[src/rtl/bf_pkg.sv]
// Shared types and constants for the beamformer weight SPI loader.
package bf_pkg;

    localparam int N_CH   = 8;
    localparam int W_BITS = 5;

    typedef enum logic [1:0] {
        CMD_WRITE  = 2'b00,
        CMD_COMMIT = 2'b01,
        CMD_CLEAR  = 2'b10,
        CMD_NOP    = 2'b11
    } cmd_e;

    typedef enum logic [1:0] {
        SEL_COS_1 = 2'b00,
        SEL_SIN_1 = 2'b01,
        SEL_COS_2 = 2'b10,
        SEL_SIN_2 = 2'b11
    } sel_e;

    // 16-bit word layout: cmd | channel | select | reserved/parity | value
    localparam int WORD_BITS = 16;
    localparam int CMD_MSB   = 15;
    localparam int CMD_LSB   = 14;
    localparam int CH_MSB    = 13;
    localparam int CH_LSB    = 11;
    localparam int SEL_MSB   = 10;
    localparam int SEL_LSB   = 9;
    localparam int PAR_BIT   = 8;
    localparam int VAL_MSB   = 4;
    localparam int VAL_LSB   = 0;

    localparam logic signed [W_BITS-1:0] WT_COS_RST = 5'sd15;
    localparam logic signed [W_BITS-1:0] WT_SIN_RST = 5'sd0;

    typedef logic [1:0] fsm_state_t;
    localparam fsm_state_t ST_WAIT_HI = 2'd0;
    localparam fsm_state_t ST_IDLE    = 2'd1;
    localparam fsm_state_t ST_SHIFT   = 2'd2;

    // Sine selects sit on odd codes; they reset to zero, cosines to full scale.
    function automatic logic is_sin_sel(input logic [1:0] sel);
        return sel[0];
    endfunction

endpackage

[src/rtl/spi_sync_edge.sv]
// Two-flop synchronizer plus an edge-detect flop, giving clean rise/fall pulses
// in the system clock domain. RST_VAL sets the level all three flops reset to.
module spi_sync_edge #(
    parameter logic RST_VAL = 1'b0
) (
    input  logic i_clk,
    input  logic i_rst,
    input  logic i_async,
    output logic o_sync,
    output logic o_rise,
    output logic o_fall
);

    logic r_meta;
    logic r_sync;
    logic r_prev;

    always_ff @(posedge i_clk) begin
        if (i_rst) begin
            r_meta <= RST_VAL;
            r_sync <= RST_VAL;
            r_prev <= RST_VAL;
        end else begin
            r_meta <= i_async;
            r_sync <= r_meta;
            r_prev <= r_sync;
        end
    end

    assign o_sync = r_sync;
    assign o_rise = r_sync & ~r_prev;
    assign o_fall = ~r_sync & r_prev;

endmodule

[src/rtl/bf_weight_spi.sv]
// SPI mode-0 slave loading beamformer weights into a shadow bank that is committed
// atomically to the active outputs. Optional even-parity check: BF_WSPI_PARITY_EN.
module bf_weight_spi #(
    parameter int N_CH     = bf_pkg::N_CH,
    parameter int W_BITS   = bf_pkg::W_BITS,
    parameter int ERR_BITS = 8
) (
    input  logic                           clock,
    input  logic                           reset,
    input  logic                           sclk,
    input  logic                           ss,
    input  logic                           mosi,
    output logic [N_CH-1:0][W_BITS-1:0]    w_cos_1,
    output logic [N_CH-1:0][W_BITS-1:0]    w_sin_1,
    output logic [N_CH-1:0][W_BITS-1:0]    w_cos_2,
    output logic [N_CH-1:0][W_BITS-1:0]    w_sin_2,
    output logic                           wt_update,
    output logic [ERR_BITS-1:0]            frame_err_cnt
);
    import bf_pkg::*;

    typedef logic [3:0][N_CH-1:0][W_BITS-1:0] bank_t;

    function automatic bank_t rst_bank();
        bank_t b;
        for (int s = 0; s < 4; s++) begin
            for (int c = 0; c < N_CH; c++) begin
                b[s][c] = is_sin_sel(2'(s)) ? W_BITS'(WT_SIN_RST) : W_BITS'(WT_COS_RST);
            end
        end
        return b;
    endfunction

    function automatic logic [ERR_BITS-1:0] sat_add(input logic [ERR_BITS-1:0] a,
                                                    input logic [1:0]          inc);
        logic [ERR_BITS:0] s;
        s = {1'b0, a} + (ERR_BITS+1)'(inc);
        return s[ERR_BITS] ? '1 : s[ERR_BITS-1:0];
    endfunction

    logic w_sclk_sync, w_sclk_rise, w_sclk_fall;
    logic w_ss_sync, w_ss_rise, w_ss_fall;
    logic r_mosi_meta, r_mosi_sync;

    spi_sync_edge #(.RST_VAL(1'b0)) u_sclk_sync (
        .i_clk   (clock),
        .i_rst   (reset),
        .i_async (sclk),
        .o_sync  (w_sclk_sync),
        .o_rise  (w_sclk_rise),
        .o_fall  (w_sclk_fall)
    );

    spi_sync_edge #(.RST_VAL(1'b1)) u_ss_sync (
        .i_clk   (clock),
        .i_rst   (reset),
        .i_async (ss),
        .o_sync  (w_ss_sync),
        .o_rise  (w_ss_rise),
        .o_fall  (w_ss_fall)
    );

    always_ff @(posedge clock) begin
        if (reset) begin
            r_mosi_meta <= 1'b0;
            r_mosi_sync <= 1'b0;
        end else begin
            r_mosi_meta <= mosi;
            r_mosi_sync <= r_mosi_meta;
        end
    end

    // ---- Frame FSM and shifter ----
    fsm_state_t  r_state;
    logic [1:0]  r_flush;
    logic [3:0]  r_bitcnt;
    logic [14:0] r_shift;
    logic [15:0] r_word;
    logic        r_word_done;
    logic [3:0]  w_bitcnt_nxt;
    logic        w_frame_err;

    // A simultaneous sclk rise is counted before the ss-rise completeness check.
    always_comb begin
        w_bitcnt_nxt = r_bitcnt + 4'(w_sclk_rise);
        w_frame_err  = (r_state == ST_SHIFT) && w_ss_rise && (w_bitcnt_nxt != 4'd0);
    end

    always_ff @(posedge clock) begin
        if (reset) begin
            r_state     <= ST_WAIT_HI;
            r_flush     <= 2'd0;
            r_bitcnt    <= 4'd0;
            r_shift     <= '0;
            r_word      <= '0;
            r_word_done <= 1'b0;
        end else begin
            r_word_done <= 1'b0;
            case (r_state)
                // The ss synchronizer comes out of reset reading high; let it
                // flush before trusting that ss is really deasserted.
                ST_WAIT_HI: begin
                    if (r_flush != 2'd3) begin
                        r_flush <= r_flush + 2'd1;
                    end else if (w_ss_sync) begin
                        r_state <= ST_IDLE;
                    end
                end
                ST_IDLE: begin
                    if (w_ss_fall) begin
                        r_bitcnt <= 4'd0;
                        r_state  <= ST_SHIFT;
                    end
                end
                ST_SHIFT: begin
                    if (w_sclk_rise) begin
                        r_shift  <= {r_shift[13:0], r_mosi_sync};
                        r_bitcnt <= w_bitcnt_nxt;
                        if (r_bitcnt == 4'd15) begin
                            r_word      <= {r_shift, r_mosi_sync};
                            r_word_done <= 1'b1;
                        end
                    end
                    if (w_ss_rise) begin
                        r_state <= ST_IDLE;
                    end
                end
                default: r_state <= ST_WAIT_HI;
            endcase
        end
    end

    // ---- Word decode, banks and error counter ----
    cmd_e              w_cmd;
    logic [2:0]        w_ch;
    logic [1:0]        w_sel;
    logic [W_BITS-1:0] w_val;
    logic              w_par_ok;
    logic              w_accept;
    logic              w_par_err;
    logic [1:0]        w_err_inc;

    assign w_cmd = cmd_e'(r_word[CMD_MSB:CMD_LSB]);
    assign w_ch  = r_word[CH_MSB:CH_LSB];
    assign w_sel = r_word[SEL_MSB:SEL_LSB];
    assign w_val = W_BITS'(r_word[VAL_MSB:VAL_LSB]);

`ifdef BF_WSPI_PARITY_EN
    assign w_par_ok = ~^r_word;
`else
    assign w_par_ok = 1'b1;
`endif

    assign w_accept  = r_word_done & w_par_ok;
    assign w_par_err = r_word_done & ~w_par_ok;
    assign w_err_inc = {1'b0, w_frame_err} + {1'b0, w_par_err};

    bank_t                r_shadow;
    bank_t                r_active;
    logic                 r_wt_update;
    logic [ERR_BITS-1:0]  r_err_cnt;

    always_ff @(posedge clock) begin
        if (reset) begin
            r_shadow    <= rst_bank();
            r_active    <= rst_bank();
            r_wt_update <= 1'b0;
            r_err_cnt   <= '0;
        end else begin
            r_wt_update <= 1'b0;
            r_err_cnt   <= sat_add(r_err_cnt, w_err_inc);
            if (w_accept) begin
                case (w_cmd)
                    CMD_WRITE:  r_shadow[w_sel][w_ch] <= w_val;
                    CMD_COMMIT: begin
                        r_active    <= r_shadow;
                        r_wt_update <= 1'b1;
                    end
                    CMD_CLEAR:  r_shadow <= rst_bank();
                    default:    ;
                endcase
            end
        end
    end

    assign w_cos_1       = r_active[SEL_COS_1];
    assign w_sin_1       = r_active[SEL_SIN_1];
    assign w_cos_2       = r_active[SEL_COS_2];
    assign w_sin_2       = r_active[SEL_SIN_2];
    assign wt_update     = r_wt_update;
    assign frame_err_cnt = r_err_cnt;

    logic w_unused;
    assign w_unused = ^{w_sclk_sync, w_sclk_fall, r_word[PAR_BIT:VAL_MSB+1]};

endmodule

[config.mk]
export PLATFORM = asap7
export DESIGN_NAME = bf_weight_spi
export DESIGN_NICKNAME = d
export VERILOG_FILES = /design/src/rtl/bf_pkg.sv /design/src/rtl/spi_sync_edge.sv /design/src/rtl/bf_weight_spi.sv
export SDC_FILE = /design/constraint.sdc
export NUM_CORES = 1
export LEC_CHECK = 0
export BUFFER_PORTS_ARGS = -buffer_cell BUFx4_ASAP7_75t_R
export CORE_MARGIN = 2.5
export CORE_UTILIZATION = 46
export CORNER = TC
export CTS_BUF_LIST = BUFx16f_ASAP7_75t_R
export CTS_CLUSTER_DIAMETER = 5
export DETAILED_ROUTE_END_ITERATION = 8
export PLACE_DENSITY_LB_ADDON = 0.12
export SETUP_SLACK_MARGIN = 40.0
export SYNTH_ARGS = -nofsm -noshare
export SYNTH_HDL_FRONTEND = slang
export SYNTH_SLANG_ARGS = --single-unit
[constraint.sdc]
# times in ps, capacitances in fF
create_clock -name clock -period 941 [get_ports clock]
set_clock_uncertainty 10 [all_clocks]
set_input_delay 47.05 -clock clock [delete_from_list [all_inputs] [get_ports clock]]
set_output_delay 47.05 -clock clock [all_outputs]
set_load 10 [all_outputs]
==> impl_metrics.csv, run 1 <==
group,metric,value,unit
status,outcome,"complete, no violations",
detailed_routing,drcViolationCount,0,
final_layout,syn_to_final_growth,14.6,%
critical_path,crit_fanout,68,
cts,numCtsBuffers,46,
logic_synthesis,synth_common_cells,"DFFHQNx1, NAND2x1, INVx1",
placed_design,portBuffers,173,
detailed_routing,routed-wl-m3,2180,µm
logic_synthesis,synth_seq_cells,373,
placed_design,gp_congestion,0.533,
logic_synthesis,yosysWarnings,1,
global_routing,grt_overflow,0,
logic_synthesis,synth.top_cell.area_share,47.3,%
cts,postCtsResizedCells,0,
timing,grt_setup_unrepaired,"no",
timing,slew-limit-headroom,14.7,%
detailed_routing,route.m4.wl,364,µm
power_and_ir_drop,p_per_area,4190,mW/mm²
logic_synthesis,synthCells,1753,
cts,insertion_delay,79,ps
timing,fmax,1890,MHz
cts,cts-htree-levels,2,
logic_synthesis,yosysSeqAreaShare,47.3,%
detailed_routing,num_vias,14634,
global_routing,grt_pass1_wl,7370,µm
critical_path,cp_slowest_cell,"DFFHQNx2",
logic_synthesis,synthTopCellsByArea,"DFFHQNx1, NAND2x1, OA211x2, AO21x1, OAI22x1",
detailed_routing,ant_nets,0,
timing,period_minus_slack,528,ps
hold_path,hp-class,"in2reg",
power_and_ir_drop,peakVddDrop,1440,µV
logic_synthesis,async_flop_share,0,%
flow_run,drv_cap,0,
floorplan,num_rows,82,
floorplan,start_util,46.6,%
detailed_routing,drtIter0Drc,417,
detailed_routing,avgRoutedWirePerCell,2.33,µm
final_layout,drive_gt1_share,29.7,%
critical_path,cp.arrival,579,ps
detailed_routing,dr.pass1.iters,4,
critical_path,worstPathCellList,"INVx1, OR3x1, BUFx6f, NAND2x1, OA211x2",
timing,drv_slew,0,
cts,clk_pin_slew,11,ps
floorplan,ios,174,
logic_synthesis,synth_ff_type,"DFFHQNx1",
critical_path,cp.required,992,ps
floorplan,die_x,27.4,µm
critical_path,critPathCaptureType,"flop",
critical_path,critPathTopFamily,"flip-flops",
final_layout,utilization,53.4,%
timing,tightest_slew,273,ps
logic_synthesis,syn-cell-area,230,µm²
floorplan,core_area,494,µm²
power_and_ir_drop,p_leak,283,nW
final_layout,diodes,0,
logic_synthesis,synth.most_common_cell,"DFFHQNx1",
cts,cts_buffer_depth,3,
placed_design,post-dp-hpwl,3160,µm
timing,timing.setup.tns,0,ps
timing,setup_violations,0,
global_routing,grt_pass1_vias,13253,
critical_path,worst-path-buf-inv,2,
global_routing,grt_usage,7.47,%
detailed_routing,finalWirelength,4760,µm
cts,clockRootBuffer,"BUFx16f",
global_routing,grt_max_degree,167,
detailed_routing,drt-vias-per-instance,7.15,
critical_path,path_class,"reg2reg",
cts,cts_sinks,373,
timing,finalCritPeriodShare,56.2,%
logic_synthesis,synth_nets,1758,
detailed_routing,m2Wirelength,2050,µm
logic_synthesis,yosysUniqueCellTypes,30,
cts,cts_tree,"done",
critical_path,slowest_delay,142,ps
floorplan,die_h,27.4,µm
timing,final_hold_viol_count,0,
critical_path,cp-start-kind,"flop",
logic_synthesis,syn_avg_cell_area,0.131,µm²
final_layout,layout.nets,1850,
floorplan,die-area,749,µm²
logic_synthesis,synth_top_area_cell,"DFFHQNx1",
==> placed cells by master, fill, tap and decap left out, drive strengths merged, types with 5 or more instances in the layout <==
| cell type | count |
|---|---|
| DFFHQN | 373 |
| NAND2 | 372 |
| INV | 239 |
| BUF | 236 |
| AO21 | 150 |
| OA211 | 124 |
| AND2 | 94 |
| OAI22 | 74 |
| OR2 | 49 |
| AOI21 | 45 |
| OR4 | 25 |
| OR3 | 24 |
| NOR2 | 17 |
| OR5 | 15 |
| OA21 | 14 |
| XNOR2 | 6 |
| CKINVDC | 6 |
| AND3 | 5 |
==> final cells by class <==
class                      instances  area [µm²]
clock buffer                      51        16.4
multi-input combinational       1029         101
tap                              164        4.78
sequential                       373         109
timing repair buffer             185        19.3
fill                            2537         230
inverter                         210        9.27
clock inverter                    35        4.11
==> stage by stage <==
| stage | total power, mW | setup WS [ps] | hold slack, ps | cell area (µm²) | std cells |
|---|---|---|---|---|---|
| after global routing | 1.13 | 398 | 3.94 | 264 | 2047 |
| after floorplan | 0.498 | 632 | 35.7 | 230 | 1753 |
| final | 1.11 | 413 | 8.66 | 264 | 2047 |
| after CTS | 1.11 | 454 | 1.85 | 263 | 2046 |
| after global placement | 0.498 | 467 | 37.9 | 243 | 1955 |
| after detailed placement | 0.498 | 457 | 37.6 | 243 | 1955 |
==> flip-flops by register name, summed over array words and instances, names as in the netlist, 4 cells and up <==
name / cells
w_cos_1: 40
frame_err_cnt: 8
w_cos_2: 40
w_sin_1: 40
r_shift: 15
w_sin_2: 40
r_bitcnt: 4
r_shadow: 160
r_word: 12
==> cells by family (layout without fill, tap and decap cells) <==
kind of cell / Yosys count / in the layout / share of synthesized area (%)
XOR/XNOR: 6 / 6 / 0.418
AND/OR/NAND/NOR: 610 / 610 / 23.7
buffers and inverters: 351 / 481 / 8.79
AO/OA/AOI/OAI: 413 / 413 / 19.9
flip-flops: 373 / 373 / 47.3
==> path summary, 6_finish.rpt <==
| path | start | to | slack (ps) | cells past startpoint |
|---|---|---|---|---|
| worst max-delay path | r_word[15] | w_cos_1[14] | 413 | 5 |
| worst min register to register | u_sclk_sync.r_meta | u_sclk_sync.o_sync | 36 | 1 |
| worst min-delay path | ss | u_ss_sync.r_meta | 9 | 3 |
| worst max register to register | r_word[15] | w_cos_1[14] | 413 | 5 |
==> power breakdown <==
group	total (mW)	leakage (nW)	internal, mW	switching, mW
Sequential	0.476	80.7	0.475	0.000967
Clock	0.619	29.3	0.386	0.233
Combinational	0.0115	173	0.00285	0.00843
==> worst min-delay path, stage by stage <==
cell and delay (ps):
BUFx2 15, BUFx4 24, OR2x2 22
==> repair_timing <==
action | CTS | global route
endpoints found under the hold margin | 3 | 0
setup buffers | 0 | 0
hold buffers | 5 | 0
setup endpoints to repair | 0 | 0
==> routing by layer <==
metal  share of wire (%)  up-vias  GRT usage, %
M5                   3.4        0          1.73
M4                   7.6      169          2.77
M1                     -     5890             -
M6                     0        0             0
M2                    43     7975          18.0
M3                    46      600          14.0
M7                     0        -             0
Note: power is estimated with default switching activity, not from simulation.
==> run 2, diff against run 1 <==
==> constraint.sdc (replaced) <==
# times in ps, capacitances in fF
create_clock -name clock -period 520 [get_ports clock]
set_clock_uncertainty 10 [all_clocks]
set_input_delay 26 -clock clock [delete_from_list [all_inputs] [get_ports clock]]
set_output_delay 26 -clock clock [all_outputs]
set_load 10 [all_outputs]
==> run 2 against run 1 <==
Against the previous run:
- highest routed layer is now M6
- largest power group unchanged
- total power increased by 82%
- critical endpoint is now w_cos_2[39]
- routed wire length about the same
- non-clock buffer count increased by 14
==> impl_metrics.csv, run 2 (synthesized netlist as in run 1, its figures left out) <==
group,metric,value,unit
status,outcome,"complete, no violations",
final_layout,nFillCells,2510,
detailed_routing,ant_nets,0,
detailed_routing,dr.pass1.iters,4,
timing,drv_slew,0,
placed_design,portBuffers,173,
detailed_routing,avgRoutedWirePerCell,2.32,µm
global_routing,grt_overflow,0,
power_and_ir_drop,swShare,21.2,%
final_layout,largest_register,"r_shadow",
final_layout,diodes,0,
detailed_routing,drtIter0Drc,357,
floorplan,die-area,749,µm²
timing,finalCritPeriodShare,84.6,%
timing,timing.setup.tns,0,ps
power_and_ir_drop,p_switching,427,µW
detailed_routing,drcViolationCount,0,
cts,cts-htree-levels,2,
power_and_ir_drop,pwr-share-seq,42.8,%
critical_path,cp-start-kind,"flop",
final_layout,largest_reg_flops,160,
detailed_routing,drt-vias-per-instance,7.10,
cts,postCtsResizedCells,0,
timing,fmax,2270,MHz
cts,numCtsBuffers,44,
cts,ctsHoldBuffers,10,
cts,cts_tree,"done",
final_layout,layout_common_cells,"NAND2x1, DFFHQNx1, INVx1",
cts,cts_setup_buffers,0,
power_and_ir_drop,p_leak,287,nW
global_routing,grt_pass1_vias,13242,
timing,slew-limit-headroom,26.8,%
cts,clk_pin_slew,11,ps
floorplan,ios,174,
floorplan,die_h,27.4,µm
critical_path,path_class,"reg2reg",
floorplan,start_util,46.6,%
cts,clockRootBuffer,"BUFx16f",
floorplan,core_area,494,µm²
power_and_ir_drop,pwr-share-comb,1.0,%
power_and_ir_drop,p_per_area,7590,mW/mm²
global_routing,grt_max_degree,165,
power_and_ir_drop,p_clk_share,56.1,%
timing,final_hold_viol_count,0,
floorplan,num_rows,82,
cts,cts_sinks,373,
cts,cts_buffer_depth,3,
timing,grt_setup_unrepaired,"no",
placed_design,post-dp-hpwl,3160,µm
detailed_routing,num_vias,14588,
flow_run,drv_cap,0,
floorplan,die_x,27.4,µm
critical_path,critPathCaptureType,"flop",
placed_design,gp_congestion,0.532,
hold_path,hp-class,"in2reg",
final_layout,syn_to_final_growth,15.0,%
timing,period_minus_slack,440,ps
critical_path,crit_fanout,94,
cts,insertion_delay,79,ps
timing,tightest_slew,234,ps
critical_path,cp.required,569,ps
global_routing,grt_pass1_wl,7410,µm
detailed_routing,route.m4.wl,334,µm
final_layout,design_area,265,µm²
final_layout,drive_gt1_share,30.1,%
global_routing,grt_usage,7.51,%
timing,setup_violations,0,
placed_design,place_area,244,µm²
detailed_routing,routed-wl-m3,2160,µm
critical_path,cp.arrival,489,ps
detailed_routing,finalWirelength,4760,µm
power_and_ir_drop,p_int,1.58,mW
power_and_ir_drop,peakVddDrop,2720,µV
final_layout,layout.nets,1862,
detailed_routing,m2Wirelength,2080,µm
## run 2: cell types whose count changed in the layout (fill, tap and decap cells not counted), sizes merged
cell / delta
BUF: +16
INV: -6
CKINVDC: -3
## run 2: cell type report
cell class,count,area [µm²],share of cell area (%)
Clock buffer,53,17.0,6.42
Clock inverter,26,2.83,1.07
Inverter,210,9.27,3.50
Multi-Input combinational cell,1029,101,38.2
Sequential cell,373,109,41.1
Tap cell,164,4.78,1.81
Timing Repair Buffer,199,20.8,7.85
## run 2: power groups by stage
stage / clock, mW / combinational, mW / sequential (mW)
4_1_cts: 1.14 / 0.0211 / 0.861
2_1_floorplan: 0 / 0.0189 / 0.882
5_1_grt: 1.17 / 0.0223 / 0.860
3_3_place_gp: 0 / 0.0198 / 0.882
3_5_place_dp: 0 / 0.0199 / 0.882
6_report: 1.13 / 0.0208 / 0.861
## run 2: worst paths after layout
check / from / endpoint / slack, ps / depth (start not counted)
min: reset / w_cos_1[20] / 17 / 3
max reg2reg: r_word[15] / w_cos_2[39] / 80 / 6
min reg2reg: u_ss_sync.r_meta / u_ss_sync.o_sync / 35 / 1
max: r_word[15] / w_cos_2[39] / 80 / 6
## run 2: worst max-delay path, stage by stage (launching register included)
cell and delay (ps):
DFFHQNx2 59, BUFx3 52, AND3x1 46, BUFx24 35, BUFx24 61, NAND2x1 40, OA211x2 34
## run 2: stage by stage
step | hold WS, ps | total power, mW | std cells | worst slack, ps | utilization, %
4_1_cts | 10.0 | 2.02 | 2053 | 150 | 53.5
3_5_place_dp | 37.3 | 0.902 | 1964 | 152 | 49.3
2_1_floorplan | 22.0 | 0.901 | 1753 | 211 | -
3_3_place_gp | 38.1 | 0.902 | 1964 | 157 | 49.3
6_report | 17.3 | 2.01 | 2054 | 80.0 | 53.6
5_1_grt | 15.0 | 2.05 | 2054 | 80.7 | 53.6
## run 2: per-layer routing
metal | global-route usage (%) | share of wire [%] | vias up
M4 | 2.51 | 7.0 | 173
M3 | 13.9 | 45 | 579
M7 | 0 | 0 | -
M1 | - | - | 5909
M5 | 2.17 | 3.7 | 2
M6 | 0 | 0.11 | 0
M2 | 18.1 | 44 | 7925
==> run 3, diff against run 2 <==
==> constraint.sdc (replaced) <==
# times in ps, capacitances in fF
create_clock -name clock -period 410 [get_ports clock]
set_clock_uncertainty 10 [all_clocks]
set_input_delay 20.5 -clock clock [delete_from_list [all_inputs] [get_ports clock]]
set_output_delay 20.5 -clock clock [all_outputs]
set_load 10 [all_outputs]
==> run 3 against run 2 <==
Against the previous run:
- worst setup slack worse by 42 ps
- design area up 0.97%
- combinational power up 27%
- register-to-register slack worse by 42 ps
- first-iteration DRC count down 7.3%
- critical path depth down 2
- sequential share of layout area down 0.39 points
- clock power up 30%
==> impl_metrics.csv, run 3 (synthesized netlist as in run 1, its figures left out) <==
group,metric,value,unit
hold_path,hp-class,"in2reg",
detailed_routing,drcViolationCount,0,
placed_design,gp_congestion,0.538,
final_layout,utilization,54.1,%
final_layout,mostFrequentLayoutCell,"DFFHQNx1",
cts,insertion_delay,80,ps
timing,fmax,2690,MHz
floorplan,die_h,27.4,µm
timing,timing.setup.tns,0,ps
cts,cts_tree,"done",
detailed_routing,dr.pass1.iters,4,
global_routing,grt_overflow,0,
cts,clk_pin_slew,11,ps
flow_run,drv_cap,0,
timing,final_hold_viol_count,0,
critical_path,worst-path-buf-inv,2,
global_routing,grt_pass1_wl,7400,µm
critical_path,cp_slowest_cell,"OA211x2",
critical_path,critPathCaptureType,"flop",
critical_path,cp.arrival,427,ps
detailed_routing,route.m4.wl,366,µm
floorplan,die-area,749,µm²
timing,slew-limit-headroom,9.19,%
detailed_routing,drtIter0Drc,331,
floorplan,start_util,46.6,%
global_routing,grt_pass1_vias,13331,
critical_path,path_class,"reg2reg",
floorplan,die_x,27.4,µm
status,outcome,"complete, no violations",
power_and_ir_drop,p_per_area,9670,mW/mm²
final_layout,drive_gt1_share,30.5,%
final_layout,syn_to_final_growth,16.1,%
detailed_routing,finalWirelength,4780,µm
timing,setup_violations,0,
detailed_routing,routed-wl-m3,2150,µm
cts,cts-htree-levels,2,
placed_design,post-dp-hpwl,3220,µm
global_routing,grt_max_degree,159,
critical_path,cp-start-kind,"flop",
critical_path,worstPathCellList,"BUFx4f, AND3x1, BUFx10, OA211x2",
floorplan,core_area,494,µm²
cts,clockRootBuffer,"BUFx16f",
placed_design,portBuffers,173,
timing,period_minus_slack,372,ps
cts,cts_sinks,373,
final_layout,diodes,0,
placed_design,dp_cells,1970,
cts,cts_buffer_depth,3,
final_layout,largest_reg_flops,160,
final_layout,layout.nets,1869,
final_layout,largest_register,"r_shadow",
final_layout,layout_common_cells,"DFFHQNx1, NAND2x1, INVx1",
detailed_routing,ant_nets,0,
critical_path,cp.required,465,ps
timing,tightest_slew,291,ps
timing,drv_slew,0,
detailed_routing,m2Wirelength,2090,µm
detailed_routing,num_vias,14645,
timing,grt_setup_unrepaired,"no",
floorplan,ios,174,
final_layout,finalNonFillerCells,2066,
detailed_routing,avgRoutedWirePerCell,2.31,µm
power_and_ir_drop,p_leak,289,nW
cts,numCtsBuffers,46,
critical_path,critPathTopFamily,"compound AO/OA/AOI/OAI gates",
critical_path,slowest_delay,81,ps
detailed_routing,drt-vias-per-instance,7.09,
timing,fin_hold_ws,10.9,ps
power_and_ir_drop,finalPower,2.58,mW
critical_path,crit_fanout,75,
global_routing,grt_usage,7.50,%
floorplan,num_rows,82,
timing,finalCritPeriodShare,90.7,%
power_and_ir_drop,peakVddDrop,4460,µV
==> run 3: cell count changes in the layout (fill, tap and decap cells not counted), sizes merged <==
| cell | previous run | this run |
|---|---|---|
| BUF | 252 | 256 |
| CKINVDC | 3 | 9 |
| INV | 233 | 235 |
==> run 3: final cells by class <==
cell class              count  area [µm²]
clock buffers              52        16.7
clock inverters            34        5.13
fillers                  2521         227
inverters                 210        9.27
multi-input cells        1029         101
flip-flops and latches    373         109
well taps                 164        4.78
repair buffers            204        21.2
==> run 3: repair_timing <==
item	4_1_cts	5_1_grt
hold buffers	10	0
resized for setup	0	4
endpoints found under the setup margin	0	34
endpoints found under the hold margin	16	0
setup buffers	0	0
==> run 3: final timing paths <==
kind,startpoint,endpoint,slack [ps],depth (start not counted)
setup / recovery,r_word[15],w_cos_2[39],38,4
hold / removal,reset,u_ss_sync.o_sync,11,4
setup reg to reg,r_word[15],w_cos_2[39],38,4
hold reg to reg,u_ss_sync.r_meta,u_ss_sync.o_sync,36,1
==> run 3: worst register-to-register path: stages (launching register included) <==
cell and delay, ps:
DFFHQNx2 63, BUFx4f 39, AND3x1 43, BUFx10 38, OA211x2 166
==> run 3: power by group <==
group | leakage [nW] | internal, mW | switching (mW)
logic | 177 | 0.00673 | 0.0195
registers | 80.7 | 1.09 | 0.00223
clock network | 30.5 | 0.912 | 0.555
total | 289 | 2.01 | 0.577
==> run 3: metal layers <==
metal / share of wire, % / vias up / GRT usage (%)
M1: - / 5928 / -
M6: 0 / 0 / 0
M5: 3.7 / 0 / 1.90
M4: 7.7 / 154 / 2.84
M3: 45 / 606 / 14.1
M7: 0 / - / 0
M2: 44 / 7957 / 17.8
==> run 3: through the flow <==
stage / cell area, µm² / setup WS (ps)
finish: 267 / 38.1
global route: 267 / 46.9
CTS: 267 / 58.4
detailed placement: 244 / 69.0
global placement: 244 / 74.9
floorplan: 230 / 101
